## config.mk

```make
export PLATFORM = asap7
export DESIGN_NAME = uart_rx_oversampled
export DESIGN_NICKNAME = d
export VERILOG_FILES = /design/src/rtl/uart_rx_oversampled.sv
export SDC_FILE = /design/constraint.sdc
export NUM_CORES = 1
export LEC_CHECK = 0
export BUFFER_PORTS_ARGS = -buffer_cell BUFx2_ASAP7_75t_R
export CORE_UTILIZATION = 40
export CORNER = BC
export DETAILED_ROUTE_END_ITERATION = 16
export SYNTH_ARGS = -nofsm -noshare
export SYNTH_HDL_FRONTEND = slang
export SYNTH_SLANG_ARGS = --single-unit
export TNS_END_PERCENT = 20
```

## constraint.sdc

```tcl
# times in ps, capacitances in fF
create_clock -name Clk -period 320 [get_ports Clk]
set_input_delay 32 -clock Clk [delete_from_list [all_inputs] [get_ports Clk]]
set_output_delay 32 -clock Clk [all_outputs]
set_load 2 [all_outputs]
```

## src/rtl/uart_rx_oversampled.sv

```systemverilog
// uart_rx_oversampled: 16x oversampled UART receiver, 7/8/9 majority vote.
// Define PARITY_CHECK_EN to add an even-parity bit ahead of the stop bit.
module uart_rx_oversampled #(
  parameter int DIV_WIDTH  = 12,
  parameter int OVERSAMPLE = 16,
  parameter int DATA_BITS  = 8
) (
  input  logic                 Clk,
  input  logic                 reset,
  input  logic                 rx_in,
  input  logic [DIV_WIDTH-1:0] divisor_in,
  input  logic                 rx_ready,
  output logic [DATA_BITS-1:0] rx_data,
  output logic                 rx_valid,
  output logic                 parity_err,
  output logic                 frame_err,
  output logic                 overrun_err,
  output logic                 busy
);
  localparam int OSW = $clog2(OVERSAMPLE);
  localparam int BCW = $clog2(DATA_BITS);
  localparam logic [OSW-1:0] OS_LAST = OSW'(OVERSAMPLE - 1);
  localparam logic [OSW-1:0] OS_V0 = OSW'(7);
  localparam logic [OSW-1:0] OS_V1 = OSW'(8);
  localparam logic [OSW-1:0] OS_V2 = OSW'(9);
  localparam logic [OSW-1:0] OS_ONE = OSW'(1);
  localparam logic [BCW-1:0] BIT_LAST = BCW'(DATA_BITS - 1);
  localparam logic [BCW-1:0] BIT_ONE = BCW'(1);
  localparam logic [DIV_WIDTH-1:0] DIV_ONE = DIV_WIDTH'(1);

  typedef enum logic [2:0] {
    S_IDLE,
    S_START,
    S_DATA,
`ifdef PARITY_CHECK_EN
    S_PARITY,
`endif
    S_STOP,
    S_BRK
  } state_t;

  state_t state_q, state_d;

  logic                 rx_meta, rxs;
  logic [DIV_WIDTH-1:0] div_lat, div_in_eff, presc;
  logic [OSW-1:0]       os_cnt;
  logic [BCW-1:0]       bit_cnt;
  logic [DATA_BITS-1:0] shreg;
  logic                 os_tick, decide, vote;
  logic                 s7, s8, brk_hi;
  logic                 start_det, shift_en;
  logic                 load_en, ovr_en, frm_en;
`ifdef PARITY_CHECK_EN
  logic                 par_en, par_pend;
`endif

  assign div_in_eff = (divisor_in == '0) ? DIV_ONE : divisor_in;
  assign busy       = (state_q != S_IDLE);
  assign os_tick    = busy && (presc == '0);
  assign decide     = os_tick && (os_cnt == OS_V2);
  assign vote       = (s7 & s8) | (s7 & rxs) | (s8 & rxs);

  always_ff @(posedge Clk) begin
    if (reset) state_q <= S_IDLE;
    else       state_q <= state_d;
  end

  always_comb begin
    state_d   = state_q;
    start_det = 1'b0;
    shift_en  = 1'b0;
    load_en   = 1'b0;
    ovr_en    = 1'b0;
    frm_en    = 1'b0;
`ifdef PARITY_CHECK_EN
    par_en    = 1'b0;
`endif
    unique case (state_q)
      S_IDLE: if (!rxs) begin
        start_det = 1'b1;
        state_d   = S_START;
      end
      S_START: if (decide) state_d = vote ? S_IDLE : S_DATA;
      S_DATA: if (decide) begin
        shift_en = 1'b1;
`ifdef PARITY_CHECK_EN
        if (bit_cnt == BIT_LAST) state_d = S_PARITY;
`else
        if (bit_cnt == BIT_LAST) state_d = S_STOP;
`endif
      end
`ifdef PARITY_CHECK_EN
      S_PARITY: if (decide) begin
        par_en  = 1'b1;
        state_d = S_STOP;
      end
`endif
      // Leave at mid stop bit so a following start edge is not missed
      S_STOP: if (decide) begin
        if (!vote) begin
          frm_en  = 1'b1;
          state_d = S_BRK;
        end else begin
          if (!rx_valid || rx_ready) load_en = 1'b1;
          else                       ovr_en  = 1'b1;
          state_d = S_IDLE;
        end
      end
      S_BRK: if (os_tick && rxs && brk_hi) state_d = S_IDLE;
      default: state_d = S_IDLE;
    endcase
  end

  always_ff @(posedge Clk) begin
    if (reset) begin
      rx_meta <= 1'b1;
      rxs     <= 1'b1;
      div_lat <= DIV_ONE;
      presc   <= '0;
      os_cnt  <= '0;
      bit_cnt <= '0;
      shreg   <= '0;
      s7      <= 1'b1;
      s8      <= 1'b1;
      brk_hi  <= 1'b0;
    end else begin
      rx_meta <= rx_in;
      rxs     <= rx_meta;
      if (!busy) div_lat <= div_in_eff;
      if (start_det) begin
        presc   <= div_in_eff - DIV_ONE;
        os_cnt  <= '0;
        bit_cnt <= '0;
      end else if (busy) begin
        presc <= (presc == '0) ? div_lat - DIV_ONE : presc - DIV_ONE;
        if (os_tick)
          os_cnt <= (os_cnt == OS_LAST) ? '0 : os_cnt + OS_ONE;
      end
      if (os_tick && os_cnt == OS_V0) s7 <= rxs;
      if (os_tick && os_cnt == OS_V1) s8 <= rxs;
      if (shift_en) begin
        shreg   <= {vote, shreg[DATA_BITS-1:1]};
        bit_cnt <= bit_cnt + BIT_ONE;
      end
      // Line must stay high across one whole tick interval to leave BRK
      if (state_q != S_BRK || !rxs) brk_hi <= 1'b0;
      else if (os_tick)             brk_hi <= 1'b1;
    end
  end

  always_ff @(posedge Clk) begin
    if (reset) begin
      rx_data     <= '0;
      rx_valid    <= 1'b0;
      frame_err   <= 1'b0;
      overrun_err <= 1'b0;
    end else begin
      frame_err   <= frm_en;
      overrun_err <= ovr_en;
      if (load_en) begin
        rx_data  <= shreg;
        rx_valid <= 1'b1;
      end else if (rx_ready) begin
        rx_valid <= 1'b0;
      end
    end
  end

`ifdef PARITY_CHECK_EN
  always_ff @(posedge Clk) begin
    if (reset) begin
      par_pend   <= 1'b0;
      parity_err <= 1'b0;
    end else begin
      if (start_det)   par_pend <= 1'b0;
      else if (par_en) par_pend <= vote ^ (^shreg);
      parity_err <= load_en && par_pend;
    end
  end
`else
  assign parity_err = 1'b0;
`endif

endmodule

```

==> flow_metrics.py, run 1 <==
metrics = {
    "route": {
        "ant_nets": 0,
        "m3_length_um": 380,
        "vias": 3092,
        "drcViolationCount": 0,
        "wirelength_um": 845,
        "viasPerCell": 6.62,
        "drtIter0Drc": 105,
        "wl_m2_um": 386,
        "wl_per_cell_um": 1.81,
        "m4_length_um": 53,
        "drtPass1Iterations": 3,
    },
    "synthesis": {
        "yosysSeqAreaShare": 0.371,
        "yosys-top-cells-area": "DFFHQNx1 (37%), OA211x2 (8.2%), NAND2x1 (6.9%)",
        "syn_avg_cell_area_um2": 0.126,
        "syn_nets": 378,
        "synthCells": 362,
        "synth_top_area_share": 0.371,
        "post-synth-top-area-cell": "DFFHQNx1",
        "yosysWarningCount": 1,
        "netlist_area_um2": 45.6,
        "ys_types": 38,
        "ys_seq_elements": 58,
    },
    "sta": {
        "layout_min_cycle_time_ps": 280,
        "maxSlewViolCount": 0,
        "finalSetupTns_ps": 0,
        "clock.fmax_mhz": 3570,
        "rsz0062_at_grt": "no",
        "hold_viol": 0,
        "worst_slew_pin_slew_ps": 102,
        "finalCritPeriodShare": 0.874,
        "setup-violations-final": 0,
        "finalWorstSetupSlack_ps": 40.2,
        "finClkSkew_ps": 2.74,
        "relSlewSlack": 0.682,
    },
    "setup_path": {
        "reg2reg_depth": 6,
        "cp.arrival_ps": 317,
        "path_class": "flop to flop",
        "cp-endpoint": "rx_data[0]",
        "r2r_setup_slack_ps": 40,
        "reg2reg_from": "presc[7]",
        "critPathRequiredTime_ps": 357,
        "crit_fanout": 16,
        "reg2reg_to": "rx_data[0]",
        "crit_path_end_kind": "flop",
        "setup.worst_path.start_class": "flop",
        "timing.critical_path.from": "presc[7]",
    },
    "power": {
        "ir_drop_mv": 5.04,
        "p_total_uw": 837,
        "power_density_nw_per_um2": 16700,
        "cellLeakagePower_nw": 31.8,
        "power_frac_comb": 0.319,
        "p_seq_frac": 0.386,
        "p_int_uw": 582,
        "p_sw_uw": 255,
        "clockPowerShare": 0.295,
        "switching_share": 0.305,
    },
    "floorplan": {
        "coreArea_um2": 112,
        "die_w_um": 12.7,
        "die-area_um2": 161,
        "rows": 39,
        "ios": 29,
        "initial_utilization": 0.407,
        "die_y_um": 12.7,
    },
    "job": {
        "max-cap-violations": 0,
    },
    "placed_design": {
        "gp_congestion": 0.570,
        "placed_cells": 450,
        "dp_slack_ps": 41.1,
        "dp_hpwl_um": 626,
        "numPortBuffers": 27,
    },
    "clocking": {
        "numCtsBuffers": 9,
        "cts_max_level": 3,
        "clk_pin_slew_ps": 15,
        "insertion_delay_ps": 45,
        "cts-root-buf": "BUFx4",
        "cts_setup_buffers": 0,
        "clockBufferDepth": 2,
        "cts_resized": 0,
        "cts_tree": "done",
        "clock_sinks": 58,
    },
    "layout": {
        "area_growth_pct": 9.91,
        "nNetsFinal": 400,
        "layout-drive-gt1-share": 0.342,
        "antenna_cells": 0,
        "stdcell_count": 467,
    },
    "outcome": {
        "status": "complete, no violations",
    },
    "global_route": {
        "first_global_vias": 2869,
        "grt_max_degree": 27,
        "grt-ovfl-total": 0,
        "grt_pass1_wl_mm": 1.38,
        "grtUsageTotal": 0.0665,
    },
    "hold_path": {
        "hp-class": "input port to flop",
    },
}
==> area by class of cell <==
cell class / instances / area [um2]
tie cells: 1 / 0.0437
inverters: 59 / 2.60
multi-input cells: 220 / 23.7
fillers: 587 / 61.9
flip-flops and latches: 58 / 16.9
well taps: 78 / 2.27
clock buffers: 16 / 1.95
repair buffers: 35 / 2.65
==> metrics by stage <==
stage	utilization	instance area, um2	hold WS (ps)
2_1_floorplan	-	45.6	30.4
3_3_place_gp	0.430	48.1	31.0
3_5_place_dp	0.430	48.1	31.3
4_1_cts	0.448	50.2	1.41
5_1_grt	0.448	50.2	0.825
6_report	0.448	50.2	2.35
==> power groups by stage <==
stage               Combinational, mW  Sequential (mW)  Clock [mW]
finish                          0.267            0.323       0.247
global route                    0.279            0.324       0.259
CTS                             0.266            0.323       0.250
detailed placement              0.265            0.332           0
global placement                0.264            0.332           0
floorplan                       0.256            0.328           0
==> layer usage <==
metal,vias to the layer above,GRT usage,part of all wire
M5,0,0.0261,0.030
M6,0,0,0
M3,133,0.115,0.45
M2,1655,0.170,0.46
M1,1277,-,-
M4,27,0.0172,0.063
M7,-,0,0
==> worst max-delay path: stages (launching register included) <==
cell,delay (ps)
DFFHQNx1,45
AND4x1,49
NAND3x2,20
OR4x1,41
OR5x1,70
NAND2x1,18
OA211x2,22
==> cells in the mapped netlist <==
master    count
AND2x2        5
OR5x1         2
XOR2x2        4
NAND3x2       1
DFFHQNx1     58
OAI22x1       6
BUFx2        12
MAJx2         1
OA31x2        1
AND5x1        6
OA21x2       12
INVx1        58
OR3x1         9
NAND2x1      36
AND3x4        1
OR4x1         8
BUFx3         4
OR2x2        16
AOI211x1      3
OA22x2        1
NOR3x1        2
OAI21x1       4
AOI21x1       9
AO32x1        3
NOR2x1        7
XOR2x1        1
INVx2         1
AO21x1       15
XNOR2x2       5
TIELOx1       1
NAND3x1       1
OA211x2      32
BUFx4f        1
AND5x2        1
AND4x1       11
BUFx6f        7
AND3x1       16
NAND2x2       1
==> cells by family (layout without fill, tap and decap cells) <==
group                      after synthesis  after routing  share of synthesized area
AOI/OAI and AO/OA                       86             86                      0.217
DFF                                     58             58                      0.371
buffers and inverters                   83            110                      0.109
other                                    1              1                   0.000958
and+or+nand+nor                        123            123                      0.265
xor gates and xnor gates                10             10                     0.0355
adders and majority gates                1              1                    0.00288
==> flip-flops by register name, summed over array words and instances, names as in the netlist <==
name,cells
bit_cnt,3
brk_hi,1
div_lat,12
frame_err,1
os_cnt,4
overrun_err,1
presc,12
rx_data,8
rx_meta,1
rx_valid,1
rxs,1
s7,1
s8,1
shreg,8
state_q,3
==> worst min-delay path by stage <==
stage               startpoint          end  slack (ps)  depth (start not counted)
CTS                   rx_ready  overrun_err           1                          3
detailed placement     rx_meta          rxs          31                          1
finish                rx_ready  overrun_err           2                          3
global route          rx_ready  overrun_err         0.8                          3
global placement       rx_meta          rxs          31                          1
floorplan              rx_meta          rxs          30                          1
==> layout by cell type, fill, tap and decap left out, drive strengths merged, types with 6 or more instances in the layout <==
cell	instances
OAI22	6
NAND2	37
OR3	9
OA211	32
AND5	7
BUF	51
INV	59
OR2	16
AND4	11
OA21	12
AOI21	9
DFFHQN	58
NOR2	7
AND3	17
AO21	15
OR4	8
==> timing repair <==
action                     in CTS  in global routing
hold endpoints to repair        1                  0
hold buffers                    1                  0
setup endpoints to repair       0                  0
Power figures use the tool's default switching activity.
==> run 2: changes to the inputs <==
--- a/constraint.sdc
+++ b/constraint.sdc
@@ -4,2 +4,2 @@
 set_output_delay 32 -clock Clk [all_outputs]
-set_load 2 [all_outputs]
+set_load 10 [all_outputs]
==> run 2 against run 1 <==
Critical path depth did not move. Cell area fell by 1.0%. Clock skew fell by 0.25 ps. Setup slack improved by 2.2 ps. Fmax rose by 0.80%. Clock power fell by 23%. First-iteration DRC count fell by 0.95%. Wire length fell by 1.7%. Critical endpoint is now rx_data[1]. Largest power group unchanged. Via count rose by 0.39%. Global-route usage fell by 0.12 points.
==> flow_metrics.py, run 2 (synthesis results as in run 1) <==
metrics = {
    "placed_design": {
        "gp_congestion": 0.581,
        "placed_cells": 451,
        "dpl_cell_area_um2": 48.2,
        "dp_slack_ps": 42.0,
        "numPortBuffers": 27,
        "dp_hpwl_um": 630,
    },
    "floorplan": {
        "die_w_um": 12.7,
        "coreArea_um2": 112,
        "rows": 39,
        "die_y_um": 12.7,
        "die-area_um2": 161,
        "ios": 29,
        "initial_utilization": 0.407,
    },
    "layout": {
        "fillers": 581,
        "layout-drive-gt1-share": 0.337,
        "antenna_cells": 0,
        "stdcell_count": 464,
        "final_cell_mix": "INVx1 (58), DFFHQNx1 (58), NAND2x1 (36), OA211x2 (32), BUFx2 (29)",
        "finalInstanceArea_um2": 49.6,
        "nNetsFinal": 401,
        "area_growth_pct": 8.75,
        "top_regs": "div_lat (12), presc (12)",
    },
    "setup_path": {
        "r2r_setup_slack_ps": 42,
        "path_buf_inv": 0,
        "reg2reg_to": "rx_data[1]",
        "cp.arrival_ps": 314,
        "reg2reg_depth": 6,
        "cp-endpoint": "rx_data[1]",
        "critPathMaxStageDelay_ps": 70,
        "crit_chain": "AND4x1 -> NAND3x2 -> OR4x1 -> OR5x1 -> NAND2x1 -> OA211x2",
        "path_class": "flop to flop",
        "cp.depth": 6,
        "crit_fanout": 16,
        "setup.worst_path.start_class": "flop",
        "timing.critical_path.from": "presc[7]",
        "cp_top_family": "simple AND/OR/NAND/NOR gates",
        "crit_path_end_kind": "flop",
        "crit_slowest_cell": "OR5x1",
        "reg2reg_from": "presc[7]",
        "critPathRequiredTime_ps": 357,
    },
    "global_route": {
        "grt_max_degree": 27,
        "busiest_layer": "M2",
        "grt_pass1_wl_mm": 1.35,
        "first_global_vias": 2881,
        "m3_usage": 0.119,
        "grtUsageTotal": 0.0653,
        "grt-ovfl-total": 0,
        "use_m2": 0.157,
        "grt_use_m4": 0.0179,
    },
    "sta": {
        "rsz0062_at_grt": "no",
        "layout_min_cycle_time_ps": 278,
        "finalWorstSetupSlack_ps": 42.5,
        "finalSetupTns_ps": 0,
        "finClkSkew_ps": 2.49,
        "whs_ps": 3.48,
        "worst_slew_pin_slew_ps": 98.2,
        "setup-violations-final": 0,
        "maxSlewViolCount": 0,
        "finalCritPeriodShare": 0.867,
        "hold_viol": 0,
        "relSlewSlack": 0.693,
        "clock.fmax_mhz": 3600,
    },
    "route": {
        "drtIter0Drc": 104,
        "vias": 3104,
        "drcViolationCount": 0,
        "wl_per_cell_um": 1.79,
        "drtPass1Iterations": 4,
        "wirelength_um": 831,
        "viasPerCell": 6.69,
        "ant_nets": 0,
    },
    "power": {
        "power_density_nw_per_um2": 15800,
        "cellLeakagePower_nw": 31.3,
        "ir_drop_mv": 4.65,
    },
    "clocking": {
        "cts_max_level": 3,
        "cts_tree": "done",
        "insertion_delay_ps": 45,
        "clk_pin_slew_ps": 14,
        "clock_sinks": 58,
        "cts-root-buf": "BUFx4",
        "cts_setup_buffers": 0,
        "numCtsBuffers": 9,
        "clockBufferDepth": 2,
        "cts_resized": 0,
    },
    "hold_path": {
        "hp-class": "input port to flop",
        "hold_depth": 3,
    },
    "outcome": {
        "status": "complete, no violations",
    },
    "job": {
        "max-cap-violations": 0,
    },
}
## run 2: cell count changes in the layout (fill, tap and decap cells not counted)
cell	change
BUFx3	+1
BUFx12	-2
BUFx2	-2
## run 2: tightest hold or removal path: stages
cell	delay [ps]
BUFx2	12
OR4x1	11
INVx1	5
## run 2: power by group
group	switching, mW	internal, mW	leakage, nW
Clock	0.0908	0.0993	1.04
Sequential	0.0185	0.305	9.30
Combinational	0.142	0.130	20.9
Total	0.251	0.534	31.3
## run 2: final cells by class
cell class                      instances  area [um2]  share of cell area
Multi-Input combinational cell        220        23.7               0.478
Sequential cell                        58        16.9               0.341
Timing Repair Buffer                   36        2.74              0.0552
Inverter                               59        2.60              0.0523
Tap cell                               78        2.27              0.0458
Clock buffer                           12        1.34              0.0270
Tie cell                                1      0.0437            0.000881
## run 2: stage by stage
stage	total power, mW	utilization
final	0.785	0.443
after CTS	0.787	0.443
after floorplan	0.587	-
after global placement	0.600	0.430
after global routing	0.809	0.443
after detailed placement	0.602	0.430
## run 2: worst min-delay path by stage
stage	from	end	slack, ps
after floorplan	rx_meta	rxs	30
after global placement	rx_meta	rxs	31
after detailed placement	rx_meta	rxs	31
after CTS	rx_ready	overrun_err	2
after global routing	rx_ready	overrun_err	1
final	rx_ready	overrun_err	3
## run 2: timing repair
action | CTS | global route
setup endpoints to repair | 0 | 0
hold buffers | 1 | 0
endpoints found under the hold margin | 1 | 0
## run 2: layer usage
metal  wire length (um)  up-vias  share of wire
M7                    0        -              0
M6                    0        0              0
M5                   27        0          0.032
M4                   58       30          0.070
M3                  381      149           0.46
M2                  364     1651           0.44
M1                    -     1274              -
==> run 3: changes to the inputs <==
Settings changed: ABC_AREA from default to 1, CORE_UTILIZATION 40 to 55, PLACE_DENSITY from default to 0.76.
==> run 3 against run 2 <==
Clock-buffer cell count decreased by 2. Setup slack improved by 7.5 ps. Area after synthesis increased by 9.2%. Via count increased by 11%. Register-to-register slack improved by 8 ps. Core utilization increased by 18 points. First-iteration DRC count decreased by 46%. Worst hold slack got worse by 1.3 ps. Largest cell class unchanged.
==> flow_metrics.py, run 3 <==
metrics = {
    "layout": {
        "fillers": 492,
        "area_growth_pct": 8.81,
        "nNetsFinal": 468,
        "stdcell_count": 525,
        "antenna_cells": 0,
        "top_regs": "div_lat (12), presc (12)",
        "mostFrequentLayoutCell": "INVx1",
        "layout-drive-gt1-share": 0.263,
        "final_cell_mix": "INVx1 (72), DFFHQNx1 (58), NOR2x1 (45), OA21x2 (41), BUFx2 (40)",
    },
    "sta": {
        "finalSetupTns_ps": 0,
        "hold_viol": 0,
        "layout_min_cycle_time_ps": 270,
        "setup-violations-final": 0,
        "relSlewSlack": 0.728,
        "maxSlewViolCount": 0,
        "finClkSkew_ps": 4.30,
        "worst_slew_pin_slew_ps": 87.1,
        "clock.fmax_mhz": 3700,
        "rsz0062_at_grt": "no",
        "finalCritPeriodShare": 0.844,
    },
    "floorplan": {
        "coreArea_um2": 86.8,
        "die_y_um": 11.5,
        "die-area_um2": 133,
        "rows": 34,
        "ios": 29,
        "initial_utilization": 0.574,
        "die_w_um": 11.5,
    },
    "clocking": {
        "numCtsBuffers": 9,
        "cts_max_level": 3,
        "insertion_delay_ps": 46,
        "cts_tree": "done",
        "clk_pin_slew_ps": 25,
        "cts-root-buf": "BUFx2",
        "clock_sinks": 58,
        "cts_setup_buffers": 0,
        "clockBufferDepth": 2,
    },
    "synthesis": {
        "synth.most_common_cell": "INVx1",
        "yosys-top-cells-area": "DFFHQNx1 (34%), AOI21x1 (8.9%), OA21x2 (8.4%)",
        "ys_seq_elements": 58,
        "ys_types": 32,
        "synth_ff_type": "DFFHQNx1",
        "synth_top_area_share": 0.339,
        "synthCells": 420,
        "syn_nets": 436,
        "yosysWarningCount": 1,
        "syn_avg_cell_area_um2": 0.119,
        "post-synth-top-area-cell": "DFFHQNx1",
        "yosysSeqAreaShare": 0.339,
        "ys_top_cells_by_count": "INVx1 (72), DFFHQNx1 (58), NOR2x1 (45)",
        "synthArstFlopShare": 0,
        "netlist_area_um2": 49.8,
    },
    "power": {
        "ir_drop_mv": 3.84,
        "power_density_nw_per_um2": 15000,
        "p_seq_frac": 0.397,
        "power_frac_comb": 0.391,
        "p_int_uw": 480,
        "clockPowerShare": 0.212,
        "switching_share": 0.411,
        "p_sw_uw": 335,
        "cellLeakagePower_nw": 31.9,
    },
    "job": {
        "max-cap-violations": 0,
    },
    "global_route": {
        "first_global_vias": 3287,
        "grt_max_degree": 25,
        "grt-ovfl-total": 0,
        "grt_pass1_wl_mm": 1.47,
        "grtUsageTotal": 0.0842,
    },
    "hold_path": {
        "hold_depth": 2,
        "hp-class": "input port to flop",
        "holdPathEnd": "div_lat[10]",
        "hp-start": "divisor_in[10]",
    },
    "placed_design": {
        "gp_congestion": 0.566,
        "dp_hpwl_um": 674,
        "numPortBuffers": 27,
        "placed_cells": 505,
    },
    "route": {
        "m3_length_um": 431,
        "wirelength_um": 882,
        "vias": 3459,
        "ant_nets": 0,
        "viasPerCell": 6.59,
        "wl_m2_um": 357,
        "wl_per_cell_um": 1.68,
        "drcViolationCount": 0,
        "m4_length_um": 68,
        "drtIter0Drc": 56,
        "drtPass1Iterations": 4,
    },
    "setup_path": {
        "reg2reg_to": "shreg[7]",
        "setup.worst_path.start_class": "flop",
        "crit_path_end_kind": "flop",
        "critPathRequiredTime_ps": 358,
        "r2r_setup_slack_ps": 50,
        "cp.arrival_ps": 308,
        "reg2reg_depth": 8,
        "path_class": "flop to flop",
        "crit_fanout": 17,
        "reg2reg_from": "state_q[0]",
    },
    "outcome": {
        "status": "complete, no violations",
    },
}
run 3: cell types whose count changed after synthesis, sizes merged, moves of 11 or more:
cell,delta
AND4,-11
AOI21,+29
INV,+15
NOR2,+38
OA21,+29
OA211,-30
OAI21,+19
OR2,-13
run 3: timing repair:
action,4_1_cts,5_1_grt
gates resized for setup,0,0
endpoints found under the hold margin,2,2
hold buffers,2,2
run 3: cell type report:
cell class / count / area [um2] / area share
Clock buffer: 10 / 0.773 / 0.0143
Clock inverter: 6 / 0.496 / 0.00914
Inverter: 74 / 3.27 / 0.0602
Multi-Input combinational cell: 270 / 27.8 / 0.513
Sequential cell: 58 / 16.9 / 0.312
Tap cell: 68 / 1.98 / 0.0366
Tie cell: 1 / 0.0437 / 0.000807
Timing Repair Buffer: 38 / 2.93 / 0.0540
run 3: logic make-up (layout without fill, tap and decap cells):
kind of cell / Yosys count / after routing / synth area share
buffers and inverters: 91 / 128 / 0.102
flip-flops: 58 / 58 / 0.339
other: 1 / 1 / 0.000878
adder cells (fa/ha/maj): 1 / 1 / 0.00263
XOR/XNOR: 3 / 3 / 0.00965
AO/OA/AOI/OAI: 129 / 129 / 0.279
AND/OR/NAND/NOR: 137 / 137 / 0.267
run 3: worst max path at each step:
stage	start	endpoint	slack (ps)	cells after the start
2_1_floorplan	state_q[0]	presc[10]	80	13
5_1_grt	state_q[0]	presc[8]	43	11
4_1_cts	state_q[0]	shreg[7]	53	8
3_3_place_gp	state_q[0]	shreg[0]	53	8
3_5_place_dp	state_q[0]	shreg[7]	51	8
6_report	state_q[0]	shreg[7]	50	8
run 3: stage by stage:
stage | setup slack (ps) | instance area [um2] | hold WS [ps] | total power [mW] | utilization
3_3_place_gp | 53.5 | 52.7 | 30.8 | 0.649 | 0.607
6_report | 50.0 | 54.2 | 2.17 | 0.815 | 0.625
4_1_cts | 52.8 | 54.1 | 0.858 | 0.815 | 0.623
2_1_floorplan | 80.0 | 49.8 | 30.4 | 0.621 | -
3_5_place_dp | 50.6 | 52.7 | 31.1 | 0.651 | 0.607
5_1_grt | 42.9 | 54.2 | 0.153 | 0.839 | 0.625
run 3: power by group through the flow:
stage	logic [mW]	registers, mW	clock network [mW]
floorplan	0.289	0.332	0
global placement	0.314	0.335	0
detailed placement	0.316	0.335	0
CTS	0.317	0.324	0.174
global route	0.333	0.325	0.181
finish	0.318	0.324	0.173
run 3: critical path: stages (launching register included):
cell      delay [ps]
DFFHQNx1          54
AND3x1            30
BUFx3             29
INVx1             14
AND3x4            26
AND3x1            30
INVx1             35
OA21x2            25
OA21x2            16
run 3: per-layer routing:
metal  GRT usage  share of wire  vias to the layer above
M1             -              -                     1409
M2         0.190           0.40                     1838
M3         0.170           0.49                      182
M4        0.0236          0.077                       30
M5        0.0260          0.028                        0
M6             0              0                        0
M7             0              0                        -
